File: src/rtl/game_ctrl.sv
// rtl/game_ctrl.sv - two-player ball game sequencer: serve timing, scoring, pause and game-over
module game_ctrl #(
   parameter int WIN_SCORE    = 9,
   parameter int SERVE_FRAMES = 60
) (
   input  logic       clk,
   input  logic       reset_n,
   input  logic       frame_tick,
   input  logic       start_btn,
   input  logic       pause_btn,
   input  logic       miss_left,
   input  logic       miss_right,
   output logic       ball_enable,
   output logic       ball_reset,
   output logic       serve_dir,
   output logic [3:0] p1_score,
   output logic [3:0] p2_score,
   output logic       game_over,
   output logic       winner
);

   typedef enum logic [2:0] {
      IDLE  = 3'd0,
      SERVE = 3'd1,
      PLAY  = 3'd2,
      PAUSE = 3'd3,
      POINT = 3'd4,
      OVER  = 3'd5
   } state_t;

   localparam logic [3:0] WIN_VAL   = 4'(WIN_SCORE);
   localparam logic [7:0] SERVE_VAL = 8'(SERVE_FRAMES);

   state_t     state_q, state_d;
   logic [7:0] frame_cnt_q, frame_cnt_d;
   logic [3:0] p1_q, p1_d;
   logic [3:0] p2_q, p2_d;
   logic       serve_dir_q, serve_dir_d;
   logic       winner_q, winner_d;
   logic       start_hist_q, pause_hist_q;

   logic       start_press;
   logic       pause_press;
   logic [7:0] frame_cnt_inc;

   assign start_press   = start_btn & ~start_hist_q;
   assign pause_press   = pause_btn & ~pause_hist_q;
   assign frame_cnt_inc = frame_cnt_q + 8'd1;

   // Next-state and datapath: every register update is decided here from the current state
   always_comb begin
      state_d     = state_q;
      frame_cnt_d = frame_cnt_q;
      p1_d        = p1_q;
      p2_d        = p2_q;
      serve_dir_d = serve_dir_q;
      winner_d    = winner_q;
      case (state_q)
         IDLE: begin
            if (start_press) begin
               p1_d        = 4'd0;
               p2_d        = 4'd0;
               serve_dir_d = 1'b0;
               frame_cnt_d = 8'd0;
               state_d     = SERVE;
            end
         end
         SERVE: begin
            if (frame_tick) begin
               frame_cnt_d = frame_cnt_inc;
               if (frame_cnt_inc == SERVE_VAL) begin
                  state_d = PLAY;
               end
            end
         end
         PLAY: begin
            // Left miss wins over a simultaneous right miss; any miss swallows a pause press
            if (miss_left) begin
               if (p2_q < WIN_VAL) begin
                  p2_d = p2_q + 4'd1;
               end
               serve_dir_d = 1'b0;
               state_d     = POINT;
            end else if (miss_right) begin
               if (p1_q < WIN_VAL) begin
                  p1_d = p1_q + 4'd1;
               end
               serve_dir_d = 1'b1;
               state_d     = POINT;
            end else if (pause_press) begin
               state_d = PAUSE;
            end
         end
         PAUSE: begin
            if (pause_press) begin
               state_d = PLAY;
            end
         end
         POINT: begin
            if ((p1_q == WIN_VAL) || (p2_q == WIN_VAL)) begin
               winner_d = (p2_q == WIN_VAL);
               state_d  = OVER;
            end else begin
               frame_cnt_d = 8'd0;
               state_d     = SERVE;
            end
         end
         OVER: begin
            if (start_press) begin
               p1_d        = 4'd0;
               p2_d        = 4'd0;
               winner_d    = 1'b0;
               serve_dir_d = 1'b0;
               frame_cnt_d = 8'd0;
               state_d     = SERVE;
            end
         end
         default: begin
            state_d = IDLE;
         end
      endcase
   end

   // State and datapath registers; button history resets high so a held button is not a press
   always_ff @(posedge clk or negedge reset_n) begin
      if (!reset_n) begin
         state_q      <= IDLE;
         frame_cnt_q  <= 8'd0;
         p1_q         <= 4'd0;
         p2_q         <= 4'd0;
         serve_dir_q  <= 1'b0;
         winner_q     <= 1'b0;
         start_hist_q <= 1'b1;
         pause_hist_q <= 1'b1;
      end else begin
         state_q      <= state_d;
         frame_cnt_q  <= frame_cnt_d;
         p1_q         <= p1_d;
         p2_q         <= p2_d;
         serve_dir_q  <= serve_dir_d;
         winner_q     <= winner_d;
         start_hist_q <= start_btn;
         pause_hist_q <= pause_btn;
      end
   end

   assign ball_enable = (state_q == PLAY);
   assign ball_reset  = (state_q == IDLE) || (state_q == SERVE) || (state_q == POINT);
   assign game_over   = (state_q == OVER);
   assign serve_dir   = serve_dir_q;
   assign p1_score    = p1_q;
   assign p2_score    = p2_q;
   assign winner      = winner_q;

endmodule

File: config.mk
export PLATFORM = asap7
export DESIGN_NAME = game_ctrl
export DESIGN_NICKNAME = d
export VERILOG_FILES = /design/src/rtl/game_ctrl.sv
export SDC_FILE = /design/constraint.sdc
export NUM_CORES = 1
export LEC_CHECK = 0
export BUFFER_PORTS_ARGS = -buffer_cell BUFx2_ASAP7_75t_R
export CAP_MARGIN = 20
export CORE_MARGIN = 1.2
export CORE_UTILIZATION = 50
export CORNER = TC
export DETAILED_ROUTE_END_ITERATION = 10
export GPL_TIMING_DRIVEN = 0
export PLACE_DENSITY = 0.72
export RECOVER_POWER = 100
export SYNTH_ARGS = -nofsm -noshare
export SYNTH_HDL_FRONTEND = slang
export SYNTH_SLANG_ARGS = --single-unit
File: constraint.sdc
# times in ps, capacitances in fF
create_clock -name clk -period 781 [get_ports clk]
set_clock_uncertainty 15 [all_clocks]
set_input_delay 39.05 -clock clk [delete_from_list [all_inputs] [get_ports clk]]
set_output_delay 39.05 -clock clk [all_outputs]
set_load 0.5 [all_outputs]
Yosys cells after proc, flatten, opt, wreduce, memory -nomap -nowiden
Cells that the tools add are included.

Register bits after elaboration: 23. Bits of input ports: 7. Output and inout port bits: 13. Logic and storage cells: 80.

Add/sub/neg operators: 3. $lt $le $gt $ge: 2. Equal/unequal tests: 22. Muxes and demuxes: 27. Bitwise gates (word level): 4. Reduce and logical (&&, ||, !) cells: 14.

Operators with widths (number): $mux W3 (8); $mux W4 (6); $mux W8 (3); $pmux W8 S3 (1); $ne A2 B2 Y1 const B (8); $pmux W4 S2 (2); $pmux W3 S5 (1); $reduce_and A5 Y1 (2); $add A4 B1 Y4 const B (2); $add A8 B1 Y8 const B (1); $eq A4 B4 Y1 const B (2); $eq A8 B6 Y1 const B (1); $lt A4 B4 Y1 const B (2); $ne A2 B1 Y1 const B (4); $reduce_and A4 Y1 (2); $eq A3 B2 Y1 const B (2); $eq A3 B3 Y1 const B (2); $reduce_and A3 Y1 (2); $mux W1 (4); $ne A4 B3 Y1 const B (1); $pmux W1 S2 (2); $reduce_bool A2 Y1 (2); $eq A3 B1 Y1 const B (1); $logic_not A3 Y1 (1); 6 further kinds (10).

Logic depth before layout (Yosys ltp)
Gate-level depths: netlist of the first run.

Depth in word-level cells: 6. Gate-level depth with buffers: 7. Mapped depth without buffers: 5.

Worst setup path before layout of the first run
Ideal clock, no wire load.

Kind: register to register. Start: register state_q[0]. End: register frame_cnt_q[3]. Setup time: 18.7 ps. Arrival: 241.3 ps. Data required time: 747.3 ps. Setup slack: 506.0 ps. Stages on the path, launching flop included: 6. Path buffers: 0. Period minus slack after synthesis: 275.0 ps. Cells stage by stage: DFFASRHQNx1 > INVx1 > AND2x2 > AND3x1 > AND5x1 > AO21x2.

Longest elaborated chain between the ends: 4. Elaborated cells on any way between the ends: 11. Those cells by class: eq/ne: 6; mux: 1; reduce/logical: 4.

Ends and longest elaborated chain: start, declared (RTL line 34) `state_t state_q, state_d;`; start signal, assigned (RTL line 136) `state_q <= state_d;`; $eq A3 B3 Y1 or $logic_not A3 Y1 (tied branches) (RTL line 58) `case (state_q)`; $reduce_or A2 Y1 (no line); $ne A2 B1 Y1 (no line) or $reduce_bool A3 Y1 (tied branches); $reduce_and A4 Y1 (no line); end signal, assigned (RTL line 137) `frame_cnt_q <= frame_cnt_d;`; end, declared (RTL line 35) `logic [7:0] frame_cnt_q, frame_cnt_d;`.

Several ways; a longest one is shown, not always the timed one. A chain may end at the register's enable or synchronous reset.

Worst setup path after layout of the first run
Start: register state_q[2]. End: register p2_q[2], in the netlist p2_score[2].

Longest elaborated chain between the ends: 4. Elaborated cells on any way between the ends: 10. Those cells by class: eq/ne: 5; mux: 1; reduce/logical: 4.

Ends and longest elaborated chain: $eq A3 B3 Y1 or $logic_not A3 Y1 (tied branches) (RTL line 58); $reduce_or A2 Y1 (no line); $ne A2 B1 Y1 (no line) or $reduce_bool A2 Y1 (tied branches); $reduce_and A4 Y1 (no line); end signal, assigned (RTL line 139) `p2_q <= p2_d;`; end, declared (RTL line 37) `logic [3:0] p2_q, p2_d;`.

Several ways; a longest one is shown, not always the timed one.

==> results of run 1 <==
## synthesized netlist by cell type, drive strengths merged (2+ instances only)
cell type,n
AOI21,5
AO31,2
AND3,10
NOR2,4
AO21,22
AO33,2
OA21,5
AND4,5
OA211,4
OR5,2
NAND2,5
DFFASRHQN,23
AND5,3
OR4,2
AND2,10
XNOR2,4
OR2,5
OR3,3
INV,26
BUF,6
## per-stage QoR
stage                     setup slack [ps]  std cells  power, mW  hold WS [ps]  area [µm²]
after CTS                              478        252      0.103         0.451        25.4
after detailed placement               483        241     0.0880          32.8        24.6
final                                  470        253      0.102          7.01        25.3
after global placement                 485        241     0.0867          32.1        24.6
after global routing                   462        253      0.107          4.56        25.3
after floorplan                        506        176     0.0778         -2.62        21.9
## registers in the layout (all words and copies together), names as in the netlist
| signal | cells |
|---|---|
| state_q | 3 |
| p2_score | 4 |
| serve_dir | 1 |
| start_hist_q | 1 |
| frame_cnt_q | 8 |
| p1_score | 4 |
| winner | 1 |
| pause_hist_q | 1 |
## repair_timing
| action | CTS | global route |
|---|---|---|
| endpoints found under the hold margin | 25 | 3 |
| hold buffers | 7 | 1 |
| setup buffers | 0 | 0 |
## where the power goes
part / switching, mW / total [mW] / internal [mW]
clock: 0.0103 / 0.0155 / 0.00525
combinational: 0.0215 / 0.0421 / 0.0206
sequential: 0.00929 / 0.0447 / 0.0354
## layout make-up
class	instances	area [µm²]
plain buffers	6	0.437
clock buffers	4	0.292
fillers	230	14.6
inverters	26	1.17
multi-input cells	98	10.4
flip-flops and latches	23	8.72
well taps	46	1.34
tie cells	23	1.01
repair buffers	27	1.97
## critical path, cell delays in order, from the launching register on
cell,delay (ps)
DFFASRHQNx1,62
BUFx2,36
XNOR2x1,33
AND3x1,23
BUFx2,36
OA211x2,45
XNOR2x1,27
NOR2x2,11
## worst max path at each step
stage / startpoint / endpoint / slack, ps / cells past startpoint
after global placement: state_q[0] / frame_cnt_q[3] / 485 / 5
after global routing: state_q[2] / p2_score[2] / 462 / 7
after floorplan: state_q[0] / frame_cnt_q[3] / 506 / 5
final: state_q[2] / p2_score[2] / 470 / 7
after CTS: state_q[0] / frame_cnt_q[3] / 478 / 5
after detailed placement: state_q[0] / frame_cnt_q[3] / 483 / 5
## logic make-up (layout without fill, tap and decap cells)
family                    Yosys count  in the layout  share of synthesized area [%]
AOI/OAI and AO/OA                  44             44                           23.5
xor gates and xnor gates            4              4                           3.20
buffers and inverters              32             63                           8.70
and+or+nand+nor                    50             50                           22.7
DFF                                23             23                           41.6
other                               1             23                          0.209
## layer usage
metal / part of all wire (%) / global-route usage [%]
M3: 51 / 13.7
M7: 0 / 0
M4: 7.4 / 1.52
M2: 39 / 15.2
M5: 2.2 / 1.59
M6: 0 / 0
==> out/qor.csv, run 1 <==
stage,metric,value,unit
clock_network,clk sink count,23,
route,drt first pass iters,2,
logic_synthesis,ranking of synthesized cells by area,"DFFASRHQNx1 42%, AO21x1 5.8%, INVx1 4.4%, AND2x2 4.2%, AND3x1 4.2%",
sta,Final min period,311,ps
status,status,completed,
logic_synthesis,Synth area leader,DFFASRHQNx1,
route,DRC,0,
critical_path,CP Launch Type,flop,
critical_path,worst r2r src,state_q[2],
critical_path,RR Endpoint,p2_score[2],
hold_path,Min-Delay Startpoint,pause_btn,
critical_path,Worst Path Arrival,328,ps
sta,RSZ-0062 raised after global routing,false,
grt,first-pass GRT wire length,684,µm
placement,dpl hpwl,315,µm
final_layout,antenna cell count,0,
sta,period utilization,39.9,%
pwr,leakage power total,19.4,nW
logic_synthesis,Synth Cell Area,20.9,µm²
logic_synthesis,dominant synthesized flop cell,DFFASRHQNx1,
floorplanning,DIE WIDTH,8.87,µm
critical_path,Setup crit end kind,flop,
route,via/cell ratio,6.33,
grt,vias in the first global route,1526,
critical_path,Worst Reg-to-Reg Cells,7,
final_layout,nets,215,
clock_network,H-tree lvl count,1,
hold_path,hold endpoint,pause_hist_q,
clock_network,CTS Buf Count,3,
floorplanning,Top Ports,20,
logic_synthesis,Yosys top cell area share,41.6,%
hold_path,worst hold path type,primary input to flop,
logic_synthesis,Seq cells post-synth,23,
critical_path,CP Max Fanout,10,
sta,fmax,3210,MHz
grt,Overflow after GRT,0,
critical_path,"Req. time, crit path",797,ps
job,Max Cap Violations,0,
route,M3 WL,207,µm
hold_path,Worst Hold Depth,3,
final_layout,final core occ,63.4,%
floorplanning,Initial Util,52.5,%
route,M2 Wirelength,159,µm
route,WL final,407,µm
clock_network,Max clock buf depth,2,
sta,Slew Limit Fails,0,
logic_synthesis,Yosys warnings,1,
logic_synthesis,Netlist cell types,32,
floorplanning,Site Rows,23,
final_layout,P&R area growth vs syn,20.8,%
logic_synthesis,sequential fraction of the synthesis area,41.6,%
clock_network,worst skew pair latency,49,ps
route,1st-iter DRT viols,38,
route,Final ANT Viol Nets,0,
grt,largest net degree at the start of global routing,24,
critical_path,Reg2Reg Setup Slack,470,ps
floorplanning,core footprint,39.9,µm²
final_layout,"commonest non-fill, non-tap cell in the layout",BUFx2,
grt,total track usage,6.61,%
critical_path,Setup CP Type,flop to flop,
sta,Worst slew margin,66.1,%
sta,final setup vio count,0,
floorplanning,Die Y,8.87,µm
pwr,Max VDD drop,1440,µV
pwr,PwrDens,4050,nW/µm²
logic_synthesis,Synth async-reset ratio,100,%
logic_synthesis,Mapped Cells,154,
sta,Worst Max-Slew Pin Slew,109,ps
final_layout,most frequent cells in the layout,"37 x BUFx2, 24 x INVx1, 23 x DFFASRHQNx1, 23 x TIEHIx1, 14 x AO21x1",
clock_network,Resize count post-CTS,0,
placement,Port Buffer Count,19,
clock_network,CTS root buf,BUFx2,
route,total number of vias,1602,
sta,final hold vios,0,
route,M4 WL,30,µm
placement,RD Place Congestion,0.523,
clock_network,clock transition at the registers of the reported paths,39,ps
final_layout,share of cells above drive strength 1,37.7,%
clock_network,CTS tree,done,
logic_synthesis,syn_area_per_cell,0.136,µm²
route,DR WL/cell,1.61,µm
sta,setup TNS,0,ps
floorplanning,area of the die,78.7,µm²
(Power assumes the default switching activity.)
==> run 2, diff against run 1 <==
--- a/config.mk
+++ b/config.mk
@@ -5,6 +5,7 @@
 export SDC_FILE = /design/constraint.sdc
 export NUM_CORES = 1
 export LEC_CHECK = 0
+export ABC_AREA = 1
 export BUFFER_PORTS_ARGS = -buffer_cell BUFx2_ASAP7_75t_R
 export CAP_MARGIN = 20
 export CORE_MARGIN = 1.2
@@ -12,7 +13,7 @@
 export CORNER = TC
 export DETAILED_ROUTE_END_ITERATION = 10
 export GPL_TIMING_DRIVEN = 0
-export PLACE_DENSITY = 0.72
+export PLACE_DENSITY = 0.71
 export RECOVER_POWER = 100
 export SYNTH_ARGS = -nofsm -noshare
 export SYNTH_HDL_FRONTEND = slang
==> constraint.sdc (replaced) <==
# times in ps, capacitances in fF
create_clock -name clk -period 302 [get_ports clk]
set_clock_uncertainty 15 [all_clocks]
set_input_delay 15.1 -clock clk [delete_from_list [all_inputs] [get_ports clk]]
set_output_delay 15.1 -clock clk [all_outputs]
set_load 0.5 [all_outputs]
==> run 2 against run 1 <==
Via count is 20% higher; cell area is 31% higher; sequential cell count stayed put; first-iteration DRC count is 42% lower; utilization is 6.3 points higher; largest cell class unchanged.
==> out/qor.csv, run 2 <==
stage,metric,value,unit,change
status,status,completed,,
floorplanning,DIE WIDTH,9.55,µm,+7.7%
critical_path,CP Max Fanout,8,,-2
critical_path,cell family with most CP delay,flip-flops,,
final_layout,number of flip-flops under the largest register name,8,,unchanged
sta,final hold slack,3.78,ps,-3.23 ps
clock_network,clk sink count,23,,unchanged
logic_synthesis,Synth async-reset ratio,100,%,unchanged
critical_path,Setup crit end kind,flop,,
clock_network,CTS tree,done,,
pwr,sequential group share of total power,24.5,%,-19 points
logic_synthesis,Netlist cell types,31,,-3.1%
logic_synthesis,largest family of logic cells by synthesized area,simple AND/OR/NAND/NOR gates,,
clock_network,CTS Buf Count,3,,unchanged
route,WL final,471,µm,+16%
floorplanning,core footprint,47.7,µm²,+20%
grt,largest net degree at the start of global routing,24,,unchanged
placement,Setup WS pre-CTS,-30.3,ps,-513 ps
logic_synthesis,dominant synthesized flop cell,DFFASRHQNx1,,
logic_synthesis,Compound-Gate Fraction of Synth Area,25.6,%,+2.1 points
critical_path,CP Buf/Inv Count,3,,+1
pwr,PwrDens,14800,nW/µm²,+260%
critical_path,Setup CP Type,flop to flop,,
pwr,P_int,0.269,mW,+340%
floorplanning,area of the die,91.3,µm²,+16%
final_layout,P&R area growth vs syn,29.9,%,
logic_synthesis,Seq cells post-synth,23,,unchanged
final_layout,most frequent cells in the layout,"36 x BUFx2, 26 x INVx1, 25 x OAI21x1",,
pwr,Tot Pwr,0.490,mW,+380%
hold_path,worst hold path type,primary input to async pin,,
logic_synthesis,xor-xnor portion of the synthesized cell area,1.25,%,-1.9 points
route,total number of vias,1917,,+20%
sta,Worst Max-Slew Pin Slew,105,ps,-3.42 ps
floorplanning,Initial Util,53.6,%,+1.1 points
critical_path,Crit path largest cell delay,86,ps,+24 ps
route,DR WL/cell,1.42,µm,-12%
sta,Slew Limit Fails,0,,unchanged
sta,Worst slew margin,67.2,%,+1.1 points
critical_path,CP Launch Type,flop,,
critical_path,Worst Path Arrival,313,ps,-15 ps
route,drt first pass iters,4,,+2
critical_path,"Req. time, crit path",320,ps,-477 ps
job,Max Cap Violations,0,,unchanged
logic_synthesis,simple-gate share of the synthesized area,30.2,%,+7.5 points
clock_network,clock transition at the registers of the reported paths,40,ps,about the same
sta,final worst setup slack,7.21,ps,-462 ps
sta,final hold vios,0,,unchanged
sta,fmax,3390,MHz,+5.6%
grt,vias in the first global route,1816,,+19%
pwr,leakage power total,27.0,nW,+39%
logic_synthesis,adder-cell share of the synthesized area,0,%,unchanged
critical_path,"Cell Chain, Critical Path","BUFx6f, AND3x4, INVx4, AO21x1, AND2x2, NOR2x2, BUFx3, AOI21x1",,
final_layout,nets,290,,+35%
final_layout,share of cells above drive strength 1,36.2,%,-1.5 points
floorplanning,Top Ports,20,,unchanged
logic_synthesis,ranking of synthesized cells by area,"DFFASRHQNx1 34%, OAI21x1 11%, NAND2x1 6.5%, NOR2x1 6.5%, AO21x1 6.2%",,
critical_path,Slowest cell on crit path,DFFASRHQNx1,,
logic_synthesis,sequential fraction of the synthesis area,34.1,%,-7.6 points
pwr,Switching Power,0.221,mW,+440%
sta,setup TNS,0,ps,unchanged
final_layout,antenna cell count,0,,unchanged
pwr,logic gate share of total power,64.8,%,+24 points
route,1st-iter DRT viols,22,,-42%
sta,final setup vio count,0,,unchanged
logic_synthesis,Yosys top cell area share,34.1,%,-7.6 points
placement,Port Buffer Count,19,,unchanged
sta,period utilization,97.6,%,+58 points
logic_synthesis,Synth Cell Area,25.6,µm²,+22%
route,DRC,0,,unchanged
logic_synthesis,Mapped Cells,198,,+29%
final_layout,"commonest non-fill, non-tap cell in the layout",BUFx2,,
clock_network,CTS root buf,BUFx2,,
logic_synthesis,most instantiated cells after synthesis,"25 x INVx1, 25 x OAI21x1, 23 x DFFASRHQNx1",,
floorplanning,Site Rows,25,,+8.7%
floorplanning,Die Y,9.55,µm,+7.7%
placement,Post-DP Area,29.4,µm²,+19%
clock_network,worst skew pair latency,50,ps,about the same
sta,Final min period,295,ps,-16.5 ps
grt,total track usage,6.61,%,about the same
placement,RD Place Congestion,0.527,,+0.80%
logic_synthesis,Yosys warnings,1,,unchanged
pwr,Sw Ratio,45.1,%,+5.0 points
logic_synthesis,syn_area_per_cell,0.129,µm²,-4.9%
final_layout,Post-Layout Inst Area,33.2,µm²,+31%
clock_network,Max clock buf depth,2,,unchanged
grt,first-pass GRT wire length,771,µm,+13%
pwr,Clk pwr share,10.7,%,-4.5 points
route,via/cell ratio,5.77,,-8.8%
pwr,Max VDD drop,3380,µV,+140%
grt,Overflow after GRT,0,,unchanged
clock_network,H-tree lvl count,1,,unchanged
final_layout,largest register by flop count,frame_cnt_q,,
placement,dpl hpwl,340,µm,+7.7%
route,Final ANT Viol Nets,0,,unchanged
logic_synthesis,Synth area leader,DFFASRHQNx1,,
==> run 2: what timing repair did <==
action                                  CTS  global route
setup buffers                             6            20
endpoints found under the setup margin   15            12
pin swaps                                 1             2
endpoints found under the hold margin    29             0
hold buffers                             14             0
gates resized for setup                   1             1
==> run 2: through the flow <==
step                      cells  utilization, %
after floorplan             220               -
after global placement      289            61.6
after detailed placement    289            61.6
after CTS                   312            65.6
after global routing        332            69.6
final                       332            69.6
==> run 2: layer usage <==
layer	track usage, %	vias to the layer above	routed length (µm)
M2	13.5	1024	166
M5	1.99	0	14
M4	1.60	14	37
M6	0	0	0
M7	0	-	0
M1	-	788	-
M3	14.7	91	253
==> run 2: final timing paths <==
path	slack (ps)	from	cells past startpoint	to
setup reg to reg	7	state_q[0]	8	p2_score[0]
min in group clk	9	miss_right	5	state_q[2]
max in group asynchronous	211	reset_n	4	start_hist_q
hold / removal	4	reset_n	4	p2_score[1]
setup / recovery	7	state_q[0]	8	p2_score[0]
hold reg to reg	47	p2_score[3]	1	p2_score[3]
==> run 2: cells by family (layout without fill, tap and decap cells) <==
| kind of cell | after synthesis | count (layout) |
|---|---|---|
| AOI/OAI and AO/OA | 59 | 59 |
| xor gates and xnor gates | 2 | 2 |
| buffers and inverters | 38 | 100 |
| DFF | 23 | 23 |
| other | 1 | 23 |
| and+or+nand+nor | 75 | 75 |
==> run 2: tightest hold or removal path, cell delays in order <==
cell   delay [ps]
BUFx2          13
BUFx2          16
BUFx2          15
BUFx2          51
==> run 2: final cells by class <==
class	count	area, µm²
fill	283	14.5
tie	23	1.01
buffer	2	0.292
tap	50	1.46
timing repair buffer	59	4.86
inverter	35	1.78
sequential	23	8.72
clock buffer	4	0.423
multi-input combinational	136	14.7
==> run 2: power groups by stage <==
stage	Combinational (mW)	Clock, mW	Sequential [mW]
CTS	0.271	0.0529	0.123
global route	0.335	0.0552	0.122
finish	0.318	0.0526	0.120
global placement	0.245	0	0.129
floorplan	0.206	0	0.125
detailed placement	0.246	0	0.129
==> run 3, diff against run 2 <==
--- a/config.mk
+++ b/config.mk
@@ -13,6 +13,7 @@
 export CORNER = TC
 export DETAILED_ROUTE_END_ITERATION = 10
 export GPL_TIMING_DRIVEN = 0
+export MAX_ROUTING_LAYER = M5
 export PLACE_DENSITY = 0.71
 export RECOVER_POWER = 100
 export SYNTH_ARGS = -nofsm -noshare
==> run 3 against run 2 <==
Die area is the same; first-iteration DRC count grew 45%; power is essentially flat; global-route usage grew 2.0 points; cell count is the same; wire length shrank 0.21%; sequential power is essentially flat; setup slack gained 0.69 ps; combinational power is essentially flat; register-to-register slack is essentially flat; clock power grew 0.8%.
==> out/qor.csv, run 3 (synthesized netlist as in run 2, its figures left out) <==
stage,metric,value,unit,change
clock_network,CTS tree,done,,
floorplanning,Top Ports,20,,unchanged
sta,final setup vio count,0,,unchanged
final_layout,"commonest non-fill, non-tap cell in the layout",BUFx2,,
placement,dpl hpwl,340,µm,unchanged
final_layout,number of flip-flops under the largest register name,8,,unchanged
route,via/cell ratio,5.77,,-0.16%
sta,period utilization,97.4,%,-0.23 points
final_layout,nets,290,,unchanged
floorplanning,core footprint,47.7,µm²,unchanged
pwr,leakage power total,27.0,nW,unchanged
sta,Worst Max-Slew Pin Slew,106,ps,+0.833 ps
route,M4 WL,22,µm,-41%
floorplanning,Die Y,9.55,µm,unchanged
hold_path,worst hold path type,primary input to async pin,,
final_layout,fillcell total,283,,unchanged
floorplanning,area of the die,91.3,µm²,unchanged
placement,RD Place Congestion,0.595,,+13%
sta,fmax,3400,MHz,+0.23%
critical_path,CP Launch Type,flop,,
floorplanning,Site Rows,25,,unchanged
clock_network,H-tree lvl count,1,,unchanged
clock_network,CTS Buf Count,3,,unchanged
floorplanning,Initial Util,53.6,%,unchanged
route,DRC,0,,unchanged
sta,final hold vios,0,,unchanged
sta,Final min period,294,ps,-0.687 ps
clock_network,CTS root buf,BUFx2,,
critical_path,RR Endpoint,p2_score[0],,
sta,Worst slew margin,66.9,%,-0.26 points
critical_path,worst r2r src,state_q[0],,
grt,Overflow after GRT,0,,unchanged
route,WL final,470,µm,-0.21%
floorplanning,DIE WIDTH,9.55,µm,unchanged
route,M2 Wirelength,179,µm,+7.8%
clock_network,worst skew pair latency,50,ps,about the same
grt,total track usage,8.61,%,+2.0 points
clock_network,clock transition at the registers of the reported paths,41,ps,about the same
route,M3 WL,255,µm,+0.79%
critical_path,"Req. time, crit path",321,ps,about the same
final_layout,P&R area growth vs syn,29.9,%,unchanged
critical_path,CP Buf/Inv Count,3,,unchanged
grt,first-pass GRT wire length,772,µm,+0.13%
final_layout,share of cells above drive strength 1,36.2,%,unchanged
final_layout,register area,8.72,µm²,unchanged
pwr,PwrDens,14800,nW/µm²,about the same
grt,largest net degree at the start of global routing,24,,unchanged
critical_path,Worst Reg-to-Reg Cells,8,,unchanged
final_layout,largest register by flop count,frame_cnt_q,,
route,DR WL/cell,1.42,µm,-0.21%
pwr,Tot Pwr,0.491,mW,about the same
route,drt first pass iters,2,,-2
route,1st-iter DRT viols,32,,+45%
final_layout,most frequent cells in the layout,"36 x BUFx2, 26 x INVx1, 25 x OAI21x1",,
critical_path,cell family with most CP delay,flip-flops,,
job,Max Cap Violations,0,,unchanged
placement,Port Buffer Count,19,,unchanged
critical_path,Worst Path Arrival,313,ps,about the same
status,status,completed,,
pwr,Max VDD drop,3380,µV,-0.14%
final_layout,antenna cell count,0,,unchanged
critical_path,CP Max Fanout,8,,unchanged
critical_path,Setup crit end kind,flop,,
route,Final ANT Viol Nets,0,,unchanged
critical_path,"Cell Chain, Critical Path","BUFx6f, AND3x4, INVx4, AO21x1, AND2x2, NOR2x2, BUFx3, AOI21x1",,
critical_path,Slowest cell on crit path,DFFASRHQNx1,,
clock_network,clk sink count,23,,unchanged
critical_path,Reg2Reg Setup Slack,8,ps,about the same
final_layout,area of the multi-input gates,14.7,µm²,unchanged
sta,Slew Limit Fails,0,,unchanged
critical_path,Crit path largest cell delay,86,ps,about the same
grt,vias in the first global route,1815,,-0.055%
clock_network,Max clock buf depth,2,,unchanged
route,total number of vias,1914,,-0.16%
sta,setup TNS,0,ps,unchanged
critical_path,Setup CP Type,flop to flop,,
-- run 3: cell counts in the layout (fill, tap and decap cells not counted) --
Identical to the previous run, type by type.
-- run 3: area by class of cell --
cell class,count,share of cell area [%]
clock buffers,4,1.27
repair buffers,59,14.6
multi-input cells,136,44.3
well taps,50,4.39
plain buffers,2,0.877
inverters,35,5.35
flip-flops and latches,23,26.2
tie cells,23,3.03
-- run 3: layer usage --
metal | track usage (%) | up-vias | share of wire (%)
M4 | 0.868 | 14 | 4.7
M3 | 14.9 | 91 | 54
M1 | - | 788 | -
M7 | - | - | 0
M2 | 14.1 | 1021 | 38
M5 | 1.76 | 0 | 2.6
M6 | - | 0 | 0
-- run 3: what timing repair did --
item                                    in CTS  in global routing
hold endpoints to repair                    29                  0
endpoints found under the setup margin      15                 12
setup buffers                                6                 20
pin swaps                                    1                  2
hold buffers                                14                  0
resized for setup                            1                  1
-- run 3: worst reg2reg max path: cells and delay by family, from the launching register on --
family / cells / stage delay [ps]
buf+inv: 3 / 72
compound gates: 2 / 27
simple gates: 3 / 79
flops: 1 / 86
-- run 3: how the worst max path moves through the flow --
stage	startpoint	endpoint	slack [ps]	depth (start not counted)
after floorplan	state_q[0]	state_q[0]	-5	9
after global placement	state_q[0]	state_q[0]	-29	9
after detailed placement	state_q[0]	state_q[0]	-30	10
after CTS	p2_score[2]	frame_cnt_q[5]	0.4	8
after global routing	state_q[0]	p2_score[3]	-0.1	8
final	state_q[0]	p2_score[0]	8	8
-- run 3: metrics by stage --
step	instances	cell area, µm²	setup slack [ps]	utilization (%)	hold WS, ps
after detailed placement	289	29.4	-30.4	61.6	6.78
after global placement	289	29.4	-28.8	61.6	6.69
final	332	33.2	7.90	69.6	3.47
after CTS	312	31.3	0.374	65.6	5.64
after floorplan	220	26.6	-4.95	-	-26.6
after global routing	332	33.2	-0.0952	69.6	6.76
-- run 3: where the power goes --
part / switching (mW) / total (mW) / internal [mW] / leakage [nW]
combinational: 0.167 / 0.318 / 0.150 / 23.0
sequential: 0.0257 / 0.120 / 0.0945 / 3.53
clock: 0.0288 / 0.0530 / 0.0242 / 0.512
total: 0.222 / 0.491 / 0.269 / 27.0
